This run uses the IHP SG13G2 PDK with a modified .lib file. The gates' delay, capacitance and power values were changed, so the results differ from those of the original IHP SG13G2. The other PDK files (.lef, .gds, wire RC) are unchanged.

File: config.mk
export PLATFORM = ihp-sg13g2
export DESIGN_NAME = coin_payout
export DESIGN_NICKNAME = d
export VERILOG_FILES = /design/src/rtl/coin_payout.sv
export SDC_FILE = /design/constraint.sdc
export NUM_CORES = 1
export LEC_CHECK = 0
export BUFFER_PORTS_ARGS = -buffer_cell sg13g2_buf_2
export CAP_MARGIN = 10
export CORE_UTILIZATION = 59
export CTS_CLUSTER_DIAMETER = 80
export DETAILED_ROUTE_END_ITERATION = 7
export GPL_TIMING_DRIVEN = 0
export LIB_FILES = /design/modified/sg13g2_stdcell_typ_1p20V_25C.lib
export PLACE_DENSITY = 0.9
export SYNTH_ARGS = -nofsm -noshare
export SYNTH_HDL_FRONTEND = slang
export SYNTH_SLANG_ARGS = --single-unit
File: constraint.sdc
create_clock -name clock -period 1.6 [get_ports clock]
set_clock_uncertainty 0.15 [all_clocks]
set_input_delay 0.4 -clock clock [delete_from_list [all_inputs] [get_ports clock]]
set_output_delay 0.4 -clock clock [all_outputs]
set_load 0.02 [all_outputs]
File: src/rtl/coin_payout.sv
`default_nettype none
// +--------------------------------------------------------------------------+
// | Module      : coin_payout                                                |
// | Description : Change dispenser sequencer. Pays the owed amount (in       |
// |               nickels) as timed dime/nickel pulses on a 2-bit coin bus,  |
// |               preferring dimes and skipping empty tubes. It ends with a  |
// |               one-clock done pulse and a short flag if change is unpaid. |
// |               Optional feature macro: COIN_PAYOUT_COUNT_EN adds the      |
// |               8-bit coins_paid counter output.                           |
// | Revision    : 1.0 - initial release                                      |
// +--------------------------------------------------------------------------+
module coin_payout #(
  parameter int HOLD_CYCLES = 2,
  parameter int GAP_CYCLES  = 2
) (
  input  logic       clock,
  input  logic       reset,
  input  logic       start,
  input  logic [4:0] amount,
  input  logic       dime_empty,
  input  logic       nickel_empty,
  output logic [1:0] coin,
  output logic       busy,
  output logic       done,
  output logic       short
`ifdef COIN_PAYOUT_COUNT_EN
  ,
  output logic [7:0] coins_paid
`endif
);

  localparam logic [1:0] c_coin_none   = 2'b00;
  localparam logic [1:0] c_coin_nickel = 2'b01;
  localparam logic [1:0] c_coin_dime   = 2'b10;

  // Phase counter counts down to zero, so it reloads with length minus one.
  localparam logic [7:0] c_hold_reload = 8'(HOLD_CYCLES - 1);
  localparam logic [7:0] c_gap_reload  = 8'(GAP_CYCLES - 1);

  typedef enum logic [1:0] {
    ST_IDLE = 2'd0,
    ST_HOLD = 2'd1,
    ST_GAP  = 2'd2,
    ST_DONE = 2'd3
  } state_t;

  state_t     state_q, state_d;
  logic [4:0] remaining_q, remaining_d;
  logic [7:0] phase_q, phase_d;
  logic [1:0] coin_q, coin_d;
  logic       busy_q, busy_d;
  logic       done_q, done_d;
  logic       short_q, short_d;

  logic       select_now;
  logic [4:0] sel_rem;
  logic [1:0] sel_coin;

  // Dime first (largest coin that fits), nickel as fallback, else nothing.
  function automatic logic [1:0] select_coin(input logic [4:0] rem,
                                             input logic       d_empty,
                                             input logic       n_empty);
    if (rem >= 5'd2 && !d_empty) begin
      return c_coin_dime;
    end else if (rem != 5'd0 && !n_empty) begin
      return c_coin_nickel;
    end
    return c_coin_none;
  endfunction

  // Next-state and registered-output logic; selection is shared by IDLE and GAP exit.
  always_comb begin
    state_d     = state_q;
    remaining_d = remaining_q;
    phase_d     = phase_q;
    coin_d      = coin_q;
    busy_d      = busy_q;
    done_d      = 1'b0;
    short_d     = 1'b0;
    select_now  = 1'b0;
    sel_rem     = remaining_q;
    sel_coin    = c_coin_none;

    case (state_q)
      ST_IDLE: begin
        if (start) begin
          remaining_d = amount;
          sel_rem     = amount;
          select_now  = 1'b1;
        end
      end
      ST_HOLD: begin
        if (phase_q == 8'd0) begin
          state_d     = ST_GAP;
          coin_d      = c_coin_none;
          remaining_d = remaining_q - ((coin_q == c_coin_dime) ? 5'd2 : 5'd1);
          phase_d     = c_gap_reload;
        end else begin
          phase_d = phase_q - 8'd1;
        end
      end
      ST_GAP: begin
        if (phase_q == 8'd0) begin
          select_now = 1'b1;
        end else begin
          phase_d = phase_q - 8'd1;
        end
      end
      ST_DONE: begin
        state_d = ST_IDLE;
        busy_d  = 1'b0;
        coin_d  = c_coin_none;
      end
      default: begin
        state_d = ST_IDLE;
        busy_d  = 1'b0;
        coin_d  = c_coin_none;
      end
    endcase

    if (select_now) begin
      // Empty flags are only looked at here, so a coin already in flight is unaffected.
      sel_coin = select_coin(sel_rem, dime_empty, nickel_empty);
      busy_d   = 1'b1;
      if (sel_coin != c_coin_none) begin
        state_d = ST_HOLD;
        coin_d  = sel_coin;
        phase_d = c_hold_reload;
      end else begin
        state_d = ST_DONE;
        coin_d  = c_coin_none;
        done_d  = 1'b1;
        short_d = (sel_rem != 5'd0);
      end
    end
  end

  // State and output registers with synchronous reset.
  always_ff @(posedge clock) begin
    if (reset) begin
      state_q     <= ST_IDLE;
      remaining_q <= 5'd0;
      phase_q     <= 8'd0;
      coin_q      <= c_coin_none;
      busy_q      <= 1'b0;
      done_q      <= 1'b0;
      short_q     <= 1'b0;
    end else begin
      state_q     <= state_d;
      remaining_q <= remaining_d;
      phase_q     <= phase_d;
      coin_q      <= coin_d;
      busy_q      <= busy_d;
      done_q      <= done_d;
      short_q     <= short_d;
    end
  end

  assign coin  = coin_q;
  assign busy  = busy_q;
  assign done  = done_q;
  assign short = short_q;

`ifdef COIN_PAYOUT_COUNT_EN
  logic [7:0] paid_q, paid_d;

  // Count every completed coin pulse; wraps naturally at 8 bits.
  always_comb begin
    paid_d = paid_q;
    if (state_q == ST_HOLD && phase_q == 8'd0) begin
      paid_d = paid_q + 8'd1;
    end
  end

  // Paid-coin counter register, cleared only by reset.
  always_ff @(posedge clock) begin
    if (reset) begin
      paid_q <= 8'd0;
    end else begin
      paid_q <= paid_d;
    end
  end

  assign coins_paid = paid_q;
`endif

endmodule
`default_nettype wire
File: ihp-sg13g2_excerpts/config.mk
# Some lines of ihp-sg13g2/config.mk
# A value set with ?= is a default, which the design's own settings replace.
export DONT_USE_CELLS += \
sg13g2_lgcp_1 \
sg13g2_sighold \
sg13g2_slgcp_1 \
sg13g2_dfrbp_2
export IO_PLACER_V ?= Metal2
export IO_PLACER_H ?= Metal3
export CORE_MARGIN ?= 17.5
export PLACE_DENSITY ?= 0.65
export MIN_ROUTING_LAYER    ?= Metal2
export MAX_ROUTING_LAYER    ?= Metal5
File: ihp-sg13g2_excerpts/tech.lef
# Some lines of ihp-sg13g2/lef/sg13g2_tech.lef
LAYER Metal1
  TYPE ROUTING ;
  DIRECTION HORIZONTAL ;
  PITCH 0.42 ;
  WIDTH 0.16 ;
END Metal1
LAYER Metal2
  TYPE ROUTING ;
  DIRECTION VERTICAL ;
  PITCH 0.48 ;
  WIDTH 0.20 ;
END Metal2
LAYER Metal3
  TYPE ROUTING ;
  DIRECTION HORIZONTAL ;
  PITCH 0.42 ;
  WIDTH 0.20 ;
END Metal3
LAYER Metal4
  TYPE ROUTING ;
  DIRECTION VERTICAL ;
  PITCH 0.48 ;
  WIDTH 0.20 ;
END Metal4
LAYER Metal5
  TYPE ROUTING ;
  DIRECTION HORIZONTAL ;
  PITCH 0.42 ;
  WIDTH 0.20 ;
END Metal5
# Some lines of ihp-sg13g2/lef/sg13g2_stdcell.lef
SITE CoreSite
  CLASS CORE ;
  SIZE 0.48 BY 3.78 ;
END CoreSite
File: ihp-sg13g2_excerpts/setRC.tcl
# Some lines of ihp-sg13g2/setRC.tcl
# kohm/um and pF/um, for estimates until the routed wires are extracted.
set_layer_rc -layer Metal2 -resistance 2.53519E-03 -capacitance 1.69121E-04
set_layer_rc -layer Metal3 -resistance 1.54329E-03 -capacitance 1.82832E-04
set_layer_rc -layer Metal4 -resistance 6.31424E-04 -capacitance 1.66454E-04
set_layer_rc -layer Metal5 -resistance 6.84051E-04 -capacitance 8.57431E-05
set_wire_rc -signal -resistance 2.07259E-03 -capacitance 1.73072E-04
set_wire_rc -clock -resistance 2.48603E-03 -capacitance 1.44812E-04
File: ihp-sg13g2_excerpts/modified/cells.lib
/* modified .lib (not the original values) */
/* Excerpt of the modified library that the flow read. Cells: for some kinds of gate, the type with
   the most total area after synthesis of run 1. It also covers part of the worst setup path after
   layout of run 1. Delay tables are given for some arcs of that path, cut to the rows and columns
   near its slews and loads. Of an arc's conditions, only those that set its delay on the path are
   kept. The other tables are samples, cut to their first index points. Other cells, attributes and
   tables are omitted. */
/* /design/modified/sg13g2_stdcell_typ_1p20V_25C.lib (modified) */
library (sg13g2_stdcell_typ_1p20V_25C) {
  delay_model : table_lookup;
  capacitive_load_unit (1,pf);
  leakage_power_unit : "1pW";
  time_unit : "1ns";
  voltage_unit : "1V";
  input_threshold_pct_fall : 50;
  input_threshold_pct_rise : 50;
  nom_voltage : 1.2;
  output_threshold_pct_fall : 50;
  output_threshold_pct_rise : 50;
  slew_lower_threshold_pct_fall : 20;
  slew_lower_threshold_pct_rise : 20;
  slew_upper_threshold_pct_fall : 80;
  slew_upper_threshold_pct_rise : 80;
  power_lut_template (POWER_7x7ds1) {
    variable_1 : input_transition_time;
    variable_2 : total_output_net_capacitance;
  }
  lu_table_template (TIMING_DELAY_7x7ds1) {
    variable_1 : input_net_transition;
    variable_2 : total_output_net_capacitance;
  }
  power_lut_template (passive_POWER_7x1ds1) {
    variable_1 : input_transition_time;
  }
  cell (sg13g2_a21o_1) {
    area : 12.7008;
    pin (X) {
      direction : "output";
      function : "((A1*A2)+B1)";
      max_capacitance : 0.3;
      timing () {
        related_pin : "B1";
        timing_sense : positive_unate;
        timing_type : combinational;
        when : "(A1 * !A2)";
        cell_fall (TIMING_DELAY_7x7ds1) {
          index_1 ("0.0186, 0.0966");
          index_2 ("0.001, 0.0234");
          values ( \
            "0.0901402, 0.154753", \
            "0.12255, 0.187535" \
          );
        }
      }
    }
    pin (A1) {
      direction : "input";
      capacitance : 0.00239147;
      rise_capacitance : 0.00238478;
      fall_capacitance : 0.00239817;
    }
    pin (A2) {
      direction : "input";
      capacitance : 0.00247046;
      rise_capacitance : 0.00250922;
      fall_capacitance : 0.00243169;
    }
    pin (B1) {
      direction : "input";
      capacitance : 0.00231583;
      rise_capacitance : 0.00237244;
      fall_capacitance : 0.00225923;
    }
  }
  cell (sg13g2_a21oi_1) {
    area : 9.072;
    cell_leakage_power : 169.426;
    pin (Y) {
      direction : "output";
      function : "!((A1*A2)+B1)";
      max_capacitance : 0.3;
      internal_power () {
        related_pin : "B1";
        rise_power (POWER_7x7ds1) {
          index_1 ("0.0186, 0.0966");
          index_2 ("0.001, 0.0234");
          values ( \
            "0.00211659, 0.00253889", \
            "0.00206049, 0.00230401" \
          );
        }
      }
    }
    pin (A1) {
      direction : "input";
      capacitance : 0.00265225;
      rise_capacitance : 0.00262761;
      fall_capacitance : 0.00267689;
    }
    pin (A2) {
      direction : "input";
      capacitance : 0.00268355;
      rise_capacitance : 0.00272432;
      fall_capacitance : 0.00264278;
    }
    pin (B1) {
      direction : "input";
      capacitance : 0.0025329;
      rise_capacitance : 0.00259494;
      fall_capacitance : 0.00247086;
    }
  }
  cell (sg13g2_a221oi_1) {
    area : 14.5152;
    pin (Y) {
      direction : "output";
      function : "!((A1*A2)+(B1*B2)+C1)";
      max_capacitance : 0.3;
      timing () {
        related_pin : "A2";
        timing_sense : negative_unate;
        timing_type : combinational;
        when : "(A1 * B1 * !B2 * !C1)";
        cell_rise (TIMING_DELAY_7x7ds1) {
          index_1 ("0.0186, 0.0966");
          index_2 ("0.001, 0.0234, 0.039");
          values ( \
            "0.118621, 0.318279, 0.455509", \
            "0.148888, 0.349803, 0.48724" \
          );
        }
      }
    }
    pin (A1) {
      direction : "input";
      capacitance : 0.00261056;
      rise_capacitance : 0.0025883;
      fall_capacitance : 0.00263283;
    }
    pin (A2) {
      direction : "input";
      capacitance : 0.00264217;
      rise_capacitance : 0.00268467;
      fall_capacitance : 0.00259969;
    }
    pin (B1) {
      direction : "input";
      capacitance : 0.00257359;
      rise_capacitance : 0.00256626;
      fall_capacitance : 0.00258091;
    }
    pin (B2) {
      direction : "input";
      capacitance : 0.00265812;
      rise_capacitance : 0.00271502;
      fall_capacitance : 0.00260123;
    }
    pin (C1) {
      direction : "input";
      capacitance : 0.00251319;
      rise_capacitance : 0.00258137;
      fall_capacitance : 0.00244502;
    }
  }
  cell (sg13g2_and2_1) {
    area : 9.072;
    cell_leakage_power : 112.84;
    pin (X) {
      direction : "output";
      function : "(A*B)";
      max_capacitance : 0.3;
      timing () {
        related_pin : "A";
        timing_sense : positive_unate;
        timing_type : combinational;
        cell_rise (TIMING_DELAY_7x7ds1) {
          index_1 ("0.0186, 0.0966");
          index_2 ("0.001, 0.0234, 0.039");
          values ( \
            "0.0716013, 0.145889, 0.193088", \
            "0.106366, 0.181705, 0.228822" \
          );
        }
      }
    }
    pin (A) {
      direction : "input";
      capacitance : 0.00216118;
      rise_capacitance : 0.00216271;
      fall_capacitance : 0.00215963;
    }
    pin (B) {
      direction : "input";
      capacitance : 0.0021557;
      rise_capacitance : 0.00220107;
      fall_capacitance : 0.00211033;
    }
  }
  cell (sg13g2_buf_8) {
    area : 23.5872;
    cell_leakage_power : 1108.3;
    pin (X) {
      direction : "output";
      function : "A";
      max_capacitance : 2.4;
      timing () {
        related_pin : "A";
        timing_sense : positive_unate;
        timing_type : combinational;
        cell_rise (TIMING_DELAY_7x7ds1) {
          index_1 ("0.0186, 0.0966");
          index_2 ("0.001, 0.1872");
          values ( \
            "0.0463724, 0.10683", \
            "0.0777532, 0.139187" \
          );
        }
      }
    }
    pin (A) {
      direction : "input";
      capacitance : 0.0077092;
      rise_capacitance : 0.00783797;
      fall_capacitance : 0.00758045;
    }
  }
  cell (sg13g2_dfrbpq_1) {
    area : 48.9888;
    cell_leakage_power : 684.091;
    pin (Q) {
      direction : "output";
      function : "IQ";
      max_capacitance : 0.3;
      timing () {
        related_pin : "CLK";
        timing_sense : non_unate;
        timing_type : rising_edge;
        cell_rise (TIMING_DELAY_7x7ds1) {
          index_1 ("0.0186, 0.0966, 0.174");
          index_2 ("0.001, 0.0234");
          values ( \
            "0.109418, 0.155089", \
            "0.135718, 0.181791", \
            "0.153686, 0.199675" \
          );
        }
      }
    }
    pin (CLK) {
      direction : "input";
      capacitance : 0.00227114;
      rise_capacitance : 0.00243487;
      fall_capacitance : 0.00208012;
      internal_power () {
        rise_power (passive_POWER_7x1ds1) {
          index_1 ("0.0186, 0.0966");
          values ( \
            "0.0151341, 0.0146049" \
          );
        }
      }
    }
    pin (D) {
      direction : "input";
      capacitance : 0.00116409;
      rise_capacitance : 0.00115581;
      fall_capacitance : 0.00117237;
    }
    pin (RESET_B) {
      direction : "input";
      capacitance : 0.00417106;
      rise_capacitance : 0.0041792;
      fall_capacitance : 0.00416427;
    }
    ff (IQ,IQN) {
      clear : "RESET_B'";
      clocked_on : "CLK";
      next_state : "D";
    }
  }
  cell (sg13g2_inv_1) {
    area : 5.4432;
    cell_leakage_power : 82.5342;
    pin (Y) {
      direction : "output";
      function : "!(A)";
      max_capacitance : 0.3;
      timing () {
        related_pin : "A";
        timing_sense : negative_unate;
        timing_type : combinational;
        cell_rise (TIMING_DELAY_7x7ds1) {
          index_1 ("0.0186, 0.0966");
          index_2 ("0.001, 0.0234, 0.039");
          values ( \
            "0.0199478, 0.08235, 0.124293", \
            "0.0386384, 0.123558, 0.167172" \
          );
        }
      }
    }
    pin (A) {
      direction : "input";
      capacitance : 0.00235131;
      rise_capacitance : 0.00239374;
      fall_capacitance : 0.00230888;
    }
  }
  cell (sg13g2_mux2_1) {
    area : 18.144;
    cell_leakage_power : 389.216;
    pin (X) {
      direction : "output";
      function : "(!S*A0)+(S*A1)";
      max_capacitance : 0.3;
      timing () {
        related_pin : "A0";
        timing_sense : positive_unate;
        timing_type : combinational;
        cell_rise (TIMING_DELAY_7x7ds1) {
          index_1 ("0.0186, 0.0966, 0.174");
          index_2 ("0.001, 0.0234");
          values ( \
            "0.0637652, 0.120764", \
            "0.0924288, 0.149696", \
            "0.111934, 0.169922" \
          );
        }
      }
      internal_power () {
        related_pin : "S";
        rise_power (POWER_7x7ds1) {
          index_1 ("0.0186, 0.0966, 0.174");
          index_2 ("0.001, 0.0234, 0.039");
          values ( \
            "0.0084414, 0.00879535, 0.00882093", \
            "0.00835645, 0.00869246, 0.00874677", \
            "0.00832743, 0.0085976, 0.00865489" \
          );
        }
      }
    }
    pin (A0) {
      direction : "input";
      capacitance : 0.00230786;
      rise_capacitance : 0.0023431;
      fall_capacitance : 0.00227261;
    }
    pin (A1) {
      direction : "input";
      capacitance : 0.00239423;
      rise_capacitance : 0.00242933;
      fall_capacitance : 0.00235913;
    }
    pin (S) {
      direction : "input";
      capacitance : 0.00419176;
      rise_capacitance : 0.00423017;
      fall_capacitance : 0.00415334;
    }
  }
  cell (sg13g2_nand2_1) {
    area : 7.2576;
    cell_leakage_power : 80.4331;
    pin (Y) {
      direction : "output";
      function : "!(A*B)";
      max_capacitance : 0.3;
      timing () {
        related_pin : "A";
        timing_sense : negative_unate;
        timing_type : combinational;
        cell_rise (TIMING_DELAY_7x7ds1) {
          index_1 ("0.0186, 0.0966, 0.174");
          index_2 ("0.001, 0.0234");
          values ( \
            "0.0170385, 0.0651452", \
            "0.0327792, 0.0971347", \
            "0.0406345, 0.122481" \
          );
        }
      }
    }
    pin (A) {
      direction : "input";
      capacitance : 0.00230874;
      rise_capacitance : 0.00234211;
      fall_capacitance : 0.00227538;
    }
    pin (B) {
      direction : "input";
      capacitance : 0.0023825;
      rise_capacitance : 0.00247682;
      fall_capacitance : 0.00228816;
    }
  }
  cell (sg13g2_nor2_1) {
    area : 7.2576;
    cell_leakage_power : 80.4358;
    pin (Y) {
      direction : "output";
      function : "!(A+B)";
      max_capacitance : 0.3;
    }
    pin (A) {
      direction : "input";
      capacitance : 0.00258458;
      rise_capacitance : 0.00256035;
      fall_capacitance : 0.0026088;
    }
    pin (B) {
      direction : "input";
      capacitance : 0.0024812;
      rise_capacitance : 0.00254385;
      fall_capacitance : 0.00241854;
    }
  }
  cell (sg13g2_nor3_1) {
    area : 9.072;
    pin (Y) {
      direction : "output";
      function : "!(A+B+C)";
      max_capacitance : 0.3;
      timing () {
        related_pin : "B";
        timing_sense : negative_unate;
        timing_type : combinational;
        cell_fall (TIMING_DELAY_7x7ds1) {
          index_1 ("0.0966, 0.174");
          index_2 ("0.001, 0.0234, 0.039");
          values ( \
            "0.0544197, 0.120947, 0.156038", \
            "0.0699583, 0.155531, 0.196631" \
          );
        }
      }
    }
    pin (A) {
      direction : "input";
      capacitance : 0.00255933;
      rise_capacitance : 0.00252461;
      fall_capacitance : 0.00259405;
    }
    pin (B) {
      direction : "input";
      capacitance : 0.00256892;
      rise_capacitance : 0.00256075;
      fall_capacitance : 0.0025771;
    }
    pin (C) {
      direction : "input";
      capacitance : 0.00246395;
      rise_capacitance : 0.00252975;
      fall_capacitance : 0.00239814;
    }
  }
  cell (sg13g2_nor3_2) {
    area : 16.3296;
    pin (Y) {
      direction : "output";
      function : "!(A+B+C)";
      max_capacitance : 0.6;
      timing () {
        related_pin : "C";
        timing_sense : negative_unate;
        timing_type : combinational;
        cell_rise (TIMING_DELAY_7x7ds1) {
          index_1 ("0.0186, 0.0966, 0.174");
          index_2 ("0.001, 0.0468");
          values ( \
            "0.0453719, 0.248455", \
            "0.0681369, 0.277182", \
            "0.0821153, 0.307179" \
          );
        }
      }
    }
    pin (A) {
      direction : "input";
      capacitance : 0.00489574;
      rise_capacitance : 0.00483982;
      fall_capacitance : 0.00495165;
    }
    pin (B) {
      direction : "input";
      capacitance : 0.00488903;
      rise_capacitance : 0.00488763;
      fall_capacitance : 0.00489042;
    }
    pin (C) {
      direction : "input";
      capacitance : 0.00473607;
      rise_capacitance : 0.00488168;
      fall_capacitance : 0.00459046;
    }
  }
  cell (sg13g2_nor4_1) {
    area : 10.8864;
    pin (Y) {
      direction : "output";
      function : "!(A+B+C+D)";
      max_capacitance : 0.3;
      timing () {
        related_pin : "D";
        timing_sense : negative_unate;
        timing_type : combinational;
        cell_fall (TIMING_DELAY_7x7ds1) {
          index_1 ("0.0966, 0.174");
          index_2 ("0.001, 0.0234");
          values ( \
            "0.0501199, 0.121062", \
            "0.0634503, 0.155598" \
          );
        }
      }
    }
    pin (A) {
      direction : "input";
      capacitance : 0.00253874;
      rise_capacitance : 0.00250954;
      fall_capacitance : 0.00256793;
    }
    pin (B) {
      direction : "input";
      capacitance : 0.00255255;
      rise_capacitance : 0.00254479;
      fall_capacitance : 0.0025603;
    }
    pin (C) {
      direction : "input";
      capacitance : 0.00252648;
      rise_capacitance : 0.00253824;
      fall_capacitance : 0.00251471;
    }
    pin (D) {
      direction : "input";
      capacitance : 0.0024077;
      rise_capacitance : 0.00248579;
      fall_capacitance : 0.00232962;
    }
  }
  cell (sg13g2_o21ai_1) {
    area : 9.072;
    cell_leakage_power : 154.501;
    pin (Y) {
      direction : "output";
      function : "!((A1+A2)*B1)";
      max_capacitance : 0.3;
      timing () {
        related_pin : "A1";
        timing_sense : negative_unate;
        timing_type : combinational;
        cell_rise (TIMING_DELAY_7x7ds1) {
          index_1 ("0.0186, 0.0966, 0.174");
          index_2 ("0.001, 0.0234");
          values ( \
            "0.0755309, 0.252699", \
            "0.107744, 0.289316", \
            "0.128689, 0.320654" \
          );
        }
      }
    }
    pin (A1) {
      direction : "input";
      capacitance : 0.00262981;
      rise_capacitance : 0.00270206;
      fall_capacitance : 0.00255756;
    }
    pin (A2) {
      direction : "input";
      capacitance : 0.00260567;
      rise_capacitance : 0.00275148;
      fall_capacitance : 0.00245985;
    }
    pin (B1) {
      direction : "input";
      capacitance : 0.00250351;
      rise_capacitance : 0.0025737;
      fall_capacitance : 0.00243332;
    }
  }
  cell (sg13g2_or2_1) {
    area : 9.072;
    cell_leakage_power : 104.554;
    pin (X) {
      direction : "output";
      function : "(A+B)";
      max_capacitance : 0.3;
      timing () {
        related_pin : "A";
        timing_sense : positive_unate;
        timing_type : combinational;
        cell_rise (TIMING_DELAY_7x7ds1) {
          index_1 ("0.0186, 0.0966");
          index_2 ("0.001, 0.0234");
          values ( \
            "0.049039, 0.106437", \
            "0.0813714, 0.139224" \
          );
        }
      }
    }
    pin (A) {
      direction : "input";
      capacitance : 0.00214781;
      rise_capacitance : 0.00213959;
      fall_capacitance : 0.00215603;
    }
    pin (B) {
      direction : "input";
      capacitance : 0.00199849;
      rise_capacitance : 0.0020436;
      fall_capacitance : 0.00195338;
    }
  }
  cell (sg13g2_tiehi) {
    area : 7.2576;
    cell_leakage_power : 48.1949;
    pin (L_HI) {
      direction : "output";
      function : "1";
    }
  }
  cell (sg13g2_xnor2_1) {
    area : 14.5152;
    cell_leakage_power : 153.866;
    pin (Y) {
      direction : "output";
      function : "!(A^B)";
      max_capacitance : 0.3;
      timing () {
        related_pin : "A";
        timing_sense : non_unate;
        timing_type : combinational;
        cell_rise (TIMING_DELAY_7x7ds1) {
          index_1 ("0.0186, 0.0966");
          index_2 ("0.001, 0.0234");
          values ( \
            "0.0592917, 0.203192", \
            "0.0893122, 0.238255" \
          );
        }
      }
    }
    pin (A) {
      direction : "input";
      capacitance : 0.00590288;
      rise_capacitance : 0.00593773;
      fall_capacitance : 0.00586803;
    }
    pin (B) {
      direction : "input";
      capacitance : 0.00534273;
      rise_capacitance : 0.00536509;
      fall_capacitance : 0.00532036;
    }
  }
}
# results with the modified .lib
# Cells and area after synthesis of run 1, for the excerpt's cell types
[synth_cells_by_type] lib_cell="dfrbpq_1" n=20 area_um2=979.8
[synth_cells_by_type] lib_cell="a21oi_1" n=16 area_um2=145.2
[synth_cells_by_type] lib_cell="mux2_1" n=6 area_um2=108.9
[synth_cells_by_type] lib_cell="nor2_1" n=14 area_um2=101.6
[synth_cells_by_type] lib_cell="nor3_1" n=9 area_um2=81.6
[synth_cells_by_type] lib_cell="nand2_1" n=10 area_um2=72.6
[synth_cells_by_type] lib_cell="buf_8" n=3 area_um2=70.8
[synth_cells_by_type] lib_cell="o21ai_1" n=7 area_um2=63.5
[synth_cells_by_type] lib_cell="and2_1" n=6 area_um2=54.4
[synth_cells_by_type] lib_cell="a221oi_1" n=3 area_um2=43.5
[synth_cells_by_type] lib_cell="a21o_1" n=3 area_um2=38.1
[synth_cells_by_type] lib_cell="or2_1" n=4 area_um2=36.3
[synth_cells_by_type] lib_cell="nor4_1" n=3 area_um2=32.7
[synth_cells_by_type] lib_cell="inv_1" n=5 area_um2=27.2
[synth_cells_by_type] lib_cell="nor3_2" n=1 area_um2=16.3
[synth_cells_by_type] lib_cell="xnor2_1" n=1 area_um2=14.5
[synth_cells_by_type] lib_cell="tiehi" n=1 area_um2=7.3
[synth_cells_by_type] lib_cell="types not in the excerpt (19)" n=45 area_um2=535.1
[synth_cells_by_type] lib_cell="all cells" n=157 area_um2=2429.4

# Cell delays on the worst setup path of the routed design of run 1
# Loads are pin plus wire capacitance. Wire resistance can move a delay away from a plain table lookup.
[layout_path_start] path_type="input to register" port_arrival_ns=0.4000
[layout_path_arcs] lib_cell="buf_2" arc="A -> X" edges="rise -> rise" input_wire_delay_ns=0.0000 input_slew_ns=0.0000 fanout=3 load_pF=0.0191 cell_delay_ns=0.0620 out_arrival_ns=0.4620
[layout_path_arcs] lib_cell="buf_8" arc="A -> X" edges="rise -> rise" input_wire_delay_ns=0.0003 input_slew_ns=0.0401 fanout=3 load_pF=0.0106 cell_delay_ns=0.0581 out_arrival_ns=0.5204
[layout_path_arcs] lib_cell="buf_1" arc="A -> X" edges="rise -> rise" input_wire_delay_ns=0.0001 input_slew_ns=0.0165 fanout=8 load_pF=0.0322 cell_delay_ns=0.1151 out_arrival_ns=0.6356
[layout_path_arcs] lib_cell="nor4_1" arc="D -> Y" edges="rise -> fall" input_wire_delay_ns=0.0005 input_slew_ns=0.1135 fanout=1 load_pF=0.0037 cell_delay_ns=0.0620 out_arrival_ns=0.6981
[layout_path_arcs] lib_cell="a21o_1" arc="B1 -> X" edges="fall -> fall" input_wire_delay_ns=0.0000 input_slew_ns=0.0422 fanout=2 load_pF=0.0082 cell_delay_ns=0.1207 out_arrival_ns=0.8188
[layout_path_arcs] lib_cell="a221oi_1" arc="A2 -> Y" edges="fall -> rise" input_wire_delay_ns=0.0001 input_slew_ns=0.0413 fanout=3 load_pF=0.0142 cell_delay_ns=0.2454 out_arrival_ns=1.0642
[layout_path_arcs] lib_cell="nor2b_2" arc="A -> Y" edges="rise -> fall" input_wire_delay_ns=0.0003 input_slew_ns=0.2362 fanout=3 load_pF=0.0141 cell_delay_ns=0.0880 out_arrival_ns=1.1525
[layout_path_arcs] lib_cell="nor3_2" arc="C -> Y" edges="fall -> rise" input_wire_delay_ns=0.0002 input_slew_ns=0.0630 fanout=5 load_pF=0.0222 cell_delay_ns=0.1538 out_arrival_ns=1.3065
[layout_path_arcs] lib_cell="nor3_1" arc="B -> Y" edges="rise -> fall" input_wire_delay_ns=0.0002 input_slew_ns=0.1675 fanout=1 load_pF=0.0053 cell_delay_ns=0.0847 out_arrival_ns=1.3913
[layout_capture] arrival_time_ns=1.3914 t_required_ns=1.5109 slack_ns=0.1196

# results with the modified .lib
==> metrics, run 1 <==
fin nets=213; drt first pass iters=4; Total GRT Usage=0.0711; Hold Vio Cnt, Final=0; die height=99.2 um; DRC=0; fmax=0.675 GHz; Top Ports=15; Die ar.=9830 um2; CTS root buf=buf_2; proportion of layout cells with a drive suffix above 1=0.199; Leakage=85.9 nW; vias in the first global route=1240; Core Rows=16; worst hold slack=88.6 ps; Vias=1248; top cell type's share of synthesized area=0.403; Post-Syn Area=2430 um2; Final ANT Viol Nets=0; Crit path max-delay family=simple AND/OR/NAND/NOR gates; crit end category=flip-flop; Setup TNS=0 ps; unrepaired setup endpoints after global routing=false; cts bufs inserted=5; Clock Latency Late Sink=160 ps; area leader, netlist=dfrbpq_1; largest net degree at the start of global routing=9; largest cells by area after synthesis=dfrbpq_1 40%, a21oi_1 6.0%, mux2_1 4.5%, nor2_1 4.2%, nor3_1 3.4%; CTS resizes=0; DR top layer=Metal4; final-report max-slew violation count=0; placed wire-length estimate=3590 um; Final Critical Period=1480 ps; CP required=1510 ps; H-tree depth=2; status=complete, no violations; overall power=2.50 mW; Metal2 wire length=2300 um; Mapped Cells=157; routed wl Metal3=1830 um; Area Growth Syn to Fin=14.6%; crit path buf inv count=3; Hold Path Class=flip-flop to flip-flop; Worst path max stage delay=250 ps; number of inserted diodes=0; max-fanout violation count=0; Synth Register Bits=20; multi-input combinational cell area=1280 um2; Worst EP arrival=1390 ps; DR WL Metal4=386 um; prevailing post-synth register cell=dfrbpq_1; FF/Latch Area=980 um2; xor and xnor area share after synthesis=0.00597; crit-path cells=buf_2 > buf_8 > buf_1 > nor4_1 > a21o_1 > a221oi_1 > nor2b_2 > nor3_2 > nor3_1; hold_buf cts=0; Crit-path slowest cell=a221oi_1; fillers=174; Worst-Margin Slew=236 ps; multiplexer share of the synthesized area=0.0530; simple-gate share of the synthesized area=0.328; postcts setup bufs=0; pwr/cell area=899 nW/um2; Tcrit/Tclk final=0.925; # port buffers=14; placed inst area=2740 um2; crit path max fanout=8; Synth warnings=1; VDD IR-drop max=9.97 mV; Avg Inst Size Synth=15.5 um2; aggregate global routing overflow=0; Tap Count=0; first-pass GRT wire length=7530 um; CTS tree=built; sequential share of the synthesized area=0.403; Clock transition at path regs=40 ps; initial drt markers=113; Setup crit start kind=input port; Sink Count=20; final setup fails=0; DR WL/cell=22.4 um; Final GP Congestion=0.459; Finished Cell Area=2780 um2; drt via density=6.21; WS Path Type=input port to flip-flop; Initial Utilization=0.629; Longest Clk Path Bufs=2; DRT Wirelength=4510 um; complex-gate fraction of the synthesized area=0.139; DIE WIDTH=99.2 um; largest family of logic cells by synthesized area=simple AND/OR/NAND/NOR gates; Worst slew margin=0.906; synth unique cells=36; initial antenna violation count=0; core area=3860 um2; max cap viols=0
flip-flops by register name, summed over array words and instances (netlist names):
| name | cells |
|---|---|
| remaining_q | 5 |
| done | 1 |
| short | 1 |
| coin | 2 |
| state_q | 2 |
| phase_q | 8 |
| busy | 1 |
through the flow:
stage	util	std cells	worst slack, ps
floorplan	-	176	325
global placement	0.698	190	126
detailed placement	0.709	196	-18.3
CTS	0.721	201	142
global route	0.721	201	56.2
finish	0.721	201	120
kinds of logic after synthesis:
logic type      after synthesis
flops                        20
mux                           7
compound gates               33
other cells                   1
buf+inv                      13
xor+xnor                      1
simple gates                 82
cell type report:
cell class / instances / area share
clock buffer: 5 / 0.0163
sequential: 20 / 0.352
tie: 20 / 0.0522
inverter: 5 / 0.00978
multi-input combinational: 123 / 0.459
buffer: 8 / 0.0495
timing repair buffer: 20 / 0.0613
worst register-to-register path: cells and delay by family, from the launching register on:
kind	cells	stage delay, ps
AOI/OAI and AO/OA	1	170
xor gates and xnor gates	1	160
and+or+nand+nor	4	440
buffers and inverters	2	170
DFF	1	130
cells in the mapped netlist (2+ instances only):
cell type,number
a21o_1,3
a21oi_1,16
a221oi_1,3
a22oi_1,3
and2_1,6
buf_4,3
buf_8,3
dfrbpq_1,20
inv_1,5
mux2_1,6
nand2_1,10
nand2b_1,4
nand3_1,7
nand3b_1,2
nor2_1,14
nor2_2,3
nor2b_1,7
nor2b_2,2
nor3_1,9
nor4_1,3
nor4_2,3
o21ai_1,7
or2_1,4
or3_1,2
power by group:
| group | internal [mW] | switching (mW) | total, mW |
|---|---|---|---|
| Combinational | 0.539 | 0.523 | 1.06 |
| Clock | 0.0615 | 0.0923 | 0.154 |
| Sequential | 1.20 | 0.0856 | 1.29 |
| Total | 1.80 | 0.701 | 2.50 |
worst paths after layout:
path,start,end,slack [ps],cells after the start
max,start,phase_q[3],120,9
min,phase_q[7],phase_q[7],90,2
max reg2reg,state_q[0],phase_q[6],260,8
min reg2reg,phase_q[7],phase_q[7],90,2
per-layer routing:
metal,GRT usage,up-vias
Metal1,-,634
Metal2,0.193,546
Metal3,0.103,68
Metal4,0,0
Metal5,0,-
layout by cell type, fill, tap and decap left out, types with 6 or more instances in the layout:
| master | synthesis | routed |
|---|---|---|
| dfrbpq_1 | 20 | 20 |
| nand3_1 | 7 | 7 |
| buf_1 | 0 | 6 |
| nor2_1 | 14 | 14 |
| mux2_1 | 6 | 6 |
| and2_1 | 6 | 6 |
| o21ai_1 | 7 | 7 |
| buf_2 | 1 | 20 |
| nand2_1 | 10 | 10 |
| nor2b_1 | 7 | 7 |
| nor3_1 | 9 | 9 |
| tiehi | 1 | 20 |
| a21oi_1 | 16 | 16 |
Power figures use the tool's default switching activity.
==> run 2: changes to the inputs <==
--- a/config.mk
+++ b/config.mk
@@ -12,7 +12,7 @@
 export DETAILED_ROUTE_END_ITERATION = 7
 export GPL_TIMING_DRIVEN = 0
 export LIB_FILES = /design/modified/sg13g2_stdcell_typ_1p20V_25C.lib
-export PLACE_DENSITY = 0.9
+export PLACE_DENSITY = 0.81
 export SYNTH_ARGS = -nofsm -noshare
 export SYNTH_HDL_FRONTEND = slang
 export SYNTH_SLANG_ARGS = --single-unit
# results with the modified .lib
==> metrics, run 2 (same netlist as run 1, synthesis figures left out) <==
Clock Latency Late Sink=150 ps (about the same); CP required=1500 ps (about the same); Worst-Margin Slew=252 ps (+15.6 ps); Clock transition at path regs=40 ps (about the same); Leakage=81.8 nW (-4.8%); CTS root buf=buf_2; Top reg by flops=phase_q; Vias=1240 (-0.64%); final-report max-slew violation count=0 (unchanged); Largest regs=phase_q: 8 flops, remaining_q: 5 flops; Final GP Congestion=0.490 (+6.8%); DRC=0 (unchanged); number of inserted diodes=0 (unchanged); crit end category=flip-flop; placed wire-length estimate=3580 um (-0.30%); Setup TNS=0 ps (unchanged); worst hold slack=86.2 ps (-2.46 ps); FF-to-FF Start=state_q[0]; fillers=188 (+8.0%); Sink Count=20 (unchanged); # port buffers=14 (unchanged); status=complete, no violations; number of flip-flops in the largest register=8 (unchanged); placed inst area=2740 um2 (unchanged); Top Ports=15 (unchanged); core area=3860 um2 (unchanged); proportion of layout cells with a drive suffix above 1=0.198 (-0.000985); initial antenna violation count=0 (unchanged); max cap viols=0 (unchanged); Initial Utilization=0.629 (unchanged); Worst Reg-to-Reg Cells=8 (unchanged); drt first pass iters=4 (unchanged); DIE WIDTH=99.2 um (unchanged); Hold Path Class=flip-flop to flip-flop; Core Util, Final=0.723 (+0.00188); Worst path max stage delay=240 ps (about the same); initial drt markers=105 (-7.1%); largest net degree at the start of global routing=9 (unchanged); Worst Setup EP=phase_q[5]; crit path max fanout=8 (unchanged); cts bufs inserted=5 (unchanged); Crit. Startpoint=start; unrepaired setup endpoints after global routing=false; Final Critical Period=1510 ps (+34.0 ps); aggregate global routing overflow=0 (unchanged); Crit-path slowest cell=a221oi_1; WS Path Type=input port to flip-flop; Worst slew margin=0.900 (-0.00620); Tap Count=0 (unchanged); final setup fails=0 (unchanged); r2r setup slk=240 ps (-20 ps); Die ar.=9830 um2 (unchanged); hold_buf cts=0 (unchanged); Cell Count, Final, Fillers Out=202 (+0.50%); VDD IR-drop max=6.35 mV (-36%); first-pass GRT wire length=7370 um (-2.2%); H-tree depth=2 (unchanged); most frequent cells in the layout=20 x buf_2, 20 x dfrbpq_1, 20 x tiehi; Inst Count DP=196 (unchanged); multi-input combinational cell area=1280 um2 (unchanged); fmax=0.660 GHz (-2.2%); Hold Vio Cnt, Final=0 (unchanged); CTS tree=built; fin nets=214 (+0.47%); Area Growth Syn to Fin=14.9%; Crit path top cell by count=a221oi_1; vias in the first global route=1264 (+1.9%); Longest Clk Path Bufs=2 (unchanged); FF/Latch Area=980 um2 (unchanged); max-fanout violation count=0 (unchanged); DRT Wirelength=4460 um (-1.2%); Setup crit start kind=input port; die height=99.2 um (unchanged); WHS Path Cells=2 (unchanged); Final ANT Viol Nets=0 (unchanged); Total GRT Usage=0.0693 (-0.00187); DR WL/cell=22.1 um (-1.7%); Tcrit/Tclk final=0.947 (+0.0213); pwr/cell area=898 nW/um2 (about the same); drt via density=6.14 (-1.1%); Core Rows=16 (unchanged); crit-path cells=buf_2 > buf_8 > buf_1 > nor4_1 > a21o_1 > a221oi_1 > nor2b_2 > nor2_2 > a221oi_1; Worst R2R End=phase_q[5]; Worst EP arrival=1410 ps (+20 ps); Finished Cell Area=2790 um2 (+0.26%)
run 2: changes by cell type in the layout (fill, tap and decap cells not counted):
cell | previous run | this run
buf_1 | 6 | 7
run 2: metrics by stage:
stage | setup WS [ps] | power [mW]
global route | 10.1 | 2.64
finish | 85.6 | 2.51
floorplan | 325 | 2.10
CTS | 105 | 2.49
detailed placement | -42.2 | 2.34
global placement | 113 | 2.28
run 2: how the worst min path moves through the flow:
stage / start / end
after global routing: coin[0] / coin[0]
after global placement: coin[0] / coin[0]
final: coin[0] / coin[0]
after floorplan: phase_q[7] / phase_q[7]
after CTS: coin[0] / coin[0]
after detailed placement: coin[0] / coin[0]
run 2: repair_timing:
action / 4_1_cts / 5_1_grt
resized for setup: 0 / 0
endpoints found under the hold margin: 0 / 0
setup endpoints to repair: 0 / 1
setup buffers: 0 / 1
run 2: metal layers:
metal	part of all wire	routed length, um	GRT usage
Metal2	0.49	2190	0.171
Metal3	0.44	1980	0.113
Metal4	0.064	285	0
Metal5	0.00090	4	0
run 2: layout make-up:
type,instances,area share
multi-input cells,123,0.458
inverters,5,0.00975
clock buffers,5,0.0163
flip-flops and latches,20,0.351
repair buffers,21,0.0637
tie cells,20,0.0520
plain buffers,8,0.0494
run 2: worst max-delay path, delay by kind of cell:
family / cells / cell delay (ps)
AND/OR/NAND/NOR: 3 / 290
AO/OA/AOI/OAI: 3 / 490
buffers and inverters: 3 / 240
run 2: where the power goes:
part,switching (mW),internal (mW)
sequential,0.0812,1.20
combinational,0.534,0.542
clock,0.0868,0.0614
total,0.702,1.80
==> run 3: changes to the inputs <==
--- a/config.mk
+++ b/config.mk
@@ -12,7 +12,7 @@
 export DETAILED_ROUTE_END_ITERATION = 7
 export GPL_TIMING_DRIVEN = 0
 export LIB_FILES = /design/modified/sg13g2_stdcell_typ_1p20V_25C.lib
-export PLACE_DENSITY = 0.81
+export PLACE_DENSITY = 0.89
 export SYNTH_ARGS = -nofsm -noshare
 export SYNTH_HDL_FRONTEND = slang
 export SYNTH_SLANG_ARGS = --single-unit
# results with the modified .lib
==> metrics, run 3 (same netlist as run 1, synthesis figures left out) <==
Area Growth Syn to Fin=14.6%; Finished Cell Area=2780 um2 (-0.26%); placed wire-length estimate=3450 um (-3.6%); Core Rows=16 (unchanged); VDD IR-drop max=9.04 mV (+42%); Vias=1251 (+0.89%); Worst slew margin=0.902 (+0.00230); max cap viols=0 (unchanged); proportion of layout cells with a drive suffix above 1=0.199 (+0.000985); Clock Latency Late Sink=160 ps (about the same); vias in the first global route=1206 (-4.6%); Final ANT Viol Nets=0 (unchanged); drt first pass iters=4 (unchanged); fmax=0.667 GHz (+1.0%); Worst EP arrival=1420 ps (about the same); number of flip-flops in the largest register=8 (unchanged); cts bufs inserted=5 (unchanged); Clock Power Share=0.061 (+0.002); DIE WIDTH=99.2 um (unchanged); Hold Vio Cnt, Final=0 (unchanged); unrepaired setup endpoints after global routing=false; largest net degree at the start of global routing=9 (unchanged); Sink Count=20 (unchanged); Die ar.=9830 um2 (unchanged); Crit-path slowest cell=a221oi_1; die height=99.2 um (unchanged); Initial Utilization=0.629 (unchanged); Comb power frac=0.428 (about the same); Worst-Margin Slew=246 ps (-5.76 ps); crit path max fanout=8 (unchanged); sw frac=0.281 (+0.000913); Longest Clk Path Bufs=2 (unchanged); DR WL/cell=21.4 um (-3.1%); status=complete, no violations; Worst path max stage delay=250 ps (about the same); H-tree depth=2 (unchanged); Tcrit/Tclk final=0.937 (-0.00949); CTS resizes=0 (unchanged); number of inserted diodes=0 (unchanged); Int Pwr=1.80 mW (-0.17%); Tap Count=0 (unchanged); fin nets=213 (-0.47%); first-pass GRT wire length=7150 um (-2.9%); initial drt markers=160 (+52%); final-report max-slew violation count=0 (unchanged); hold_buf cts=0 (unchanged); placed inst area=2740 um2 (unchanged); pwr/cell area=900 nW/um2 (+0.22%); Top Ports=15 (unchanged); initial antenna violation count=0 (unchanged); pre-CTS WS=-31.4 ps (+10.8 ps); Largest regs=phase_q: 8 flops, remaining_q: 5 flops; crit-path cells=buf_2 > buf_8 > buf_1 > nor4_1 > a21o_1 > a221oi_1 > nor2b_2 > nor3_2 > nor4_1; Final GP Congestion=0.472 (-3.6%); postcts setup bufs=0 (unchanged); Crit path max-delay family=simple AND/OR/NAND/NOR gates; fillers=198 (+5.3%); aggregate global routing overflow=0 (unchanged); core area=3860 um2 (unchanged); Leakage=82.2 nW (+0.59%); crit end category=flip-flop; CTS tree=built; crit path buf inv count=3 (unchanged); drt via density=6.22 (+1.4%); Net Sw Power=0.704 mW (+0.28%); WS Path Type=input port to flip-flop; part of the power in registers=0.511 (about the same); Final Critical Period=1500 ps (-15.2 ps); Setup crit start kind=input port; DRT Wirelength=4300 um (-3.5%); DRC=0 (unchanged); Core Util, Final=0.721 (-0.00188); Total GRT Usage=0.0691 (-0.000220); Crit path top cell by count=nor4_1; final worst slack=101 ps (+15.2 ps); final setup fails=0 (unchanged); max-fanout violation count=0 (unchanged); Clock transition at path regs=40 ps (about the same); most frequent cells in the layout=20 x buf_2, 20 x dfrbpq_1, 20 x tiehi; Hold Path Class=flip-flop to flip-flop; overall power=2.50 mW (about the same); # port buffers=14 (unchanged); CP required=1520 ps (+20 ps); CTS root buf=buf_2; Top reg by flops=phase_q
run 3: changes by cell type in the layout (fill, tap and decap cells not counted):
cell	delta
buf_1	-1
run 3: power groups by stage:
stage	sequential, mW	combinational, mW	clock [mW]
2_1_floorplan	1.28	0.820	0
3_3_place_gp	1.28	1.00	0
3_5_place_dp	1.29	1.05	0
4_1_cts	1.28	1.06	0.159
5_1_grt	1.29	1.17	0.179
6_report	1.28	1.07	0.154
run 3: worst reg2reg max path: stages, from the launching register on:
cell	delay, ps
dfrbpq_1	130
buf_8	60
buf_1	120
nor2_2	120
nor2b_2	150
a221oi_1	140
nor2b_2	110
nor3_2	80
nor4_1	180
run 3: final timing paths:
path,cells past startpoint,from,end,slack [ps]
setup reg to reg,8,state_q[0],phase_q[7],260
hold reg to reg,2,coin[0],coin[0],70
setup / recovery,9,start,phase_q[7],100
hold / removal,2,coin[0],coin[0],70
run 3: cell type report:
class / instances / area, um2 / area share
plain buffers: 8 / 138 / 0.0495
clock buffers: 5 / 45.4 / 0.0163
inverters: 5 / 27.2 / 0.00978
multi-input cells: 123 / 1280 / 0.459
flip-flops and latches: 20 / 980 / 0.352
tie cells: 20 / 145 / 0.0522
repair buffers: 20 / 171 / 0.0613
run 3: metal layers:
| metal | vias to the layer above | share of wire | wire length, um | track usage |
|---|---|---|---|---|
| Metal5 | - | 0.0051 | 22 | 0 |
| Metal4 | 3 | 0.042 | 180 | 0 |
| Metal3 | 51 | 0.44 | 1880 | 0.107 |
| Metal2 | 561 | 0.52 | 2220 | 0.178 |
| Metal1 | 636 | - | - | - |
run 3: stage by stage:
step | hold slack (ps) | std cells | TNS (ps)
final | 72.8 | 201 | 0
after global routing | 103 | 201 | 0
after CTS | 75.7 | 201 | 0
after detailed placement | 67.9 | 196 | -99.1
after global placement | 75.0 | 190 | 0
after floorplan | 60.4 | 176 | 0
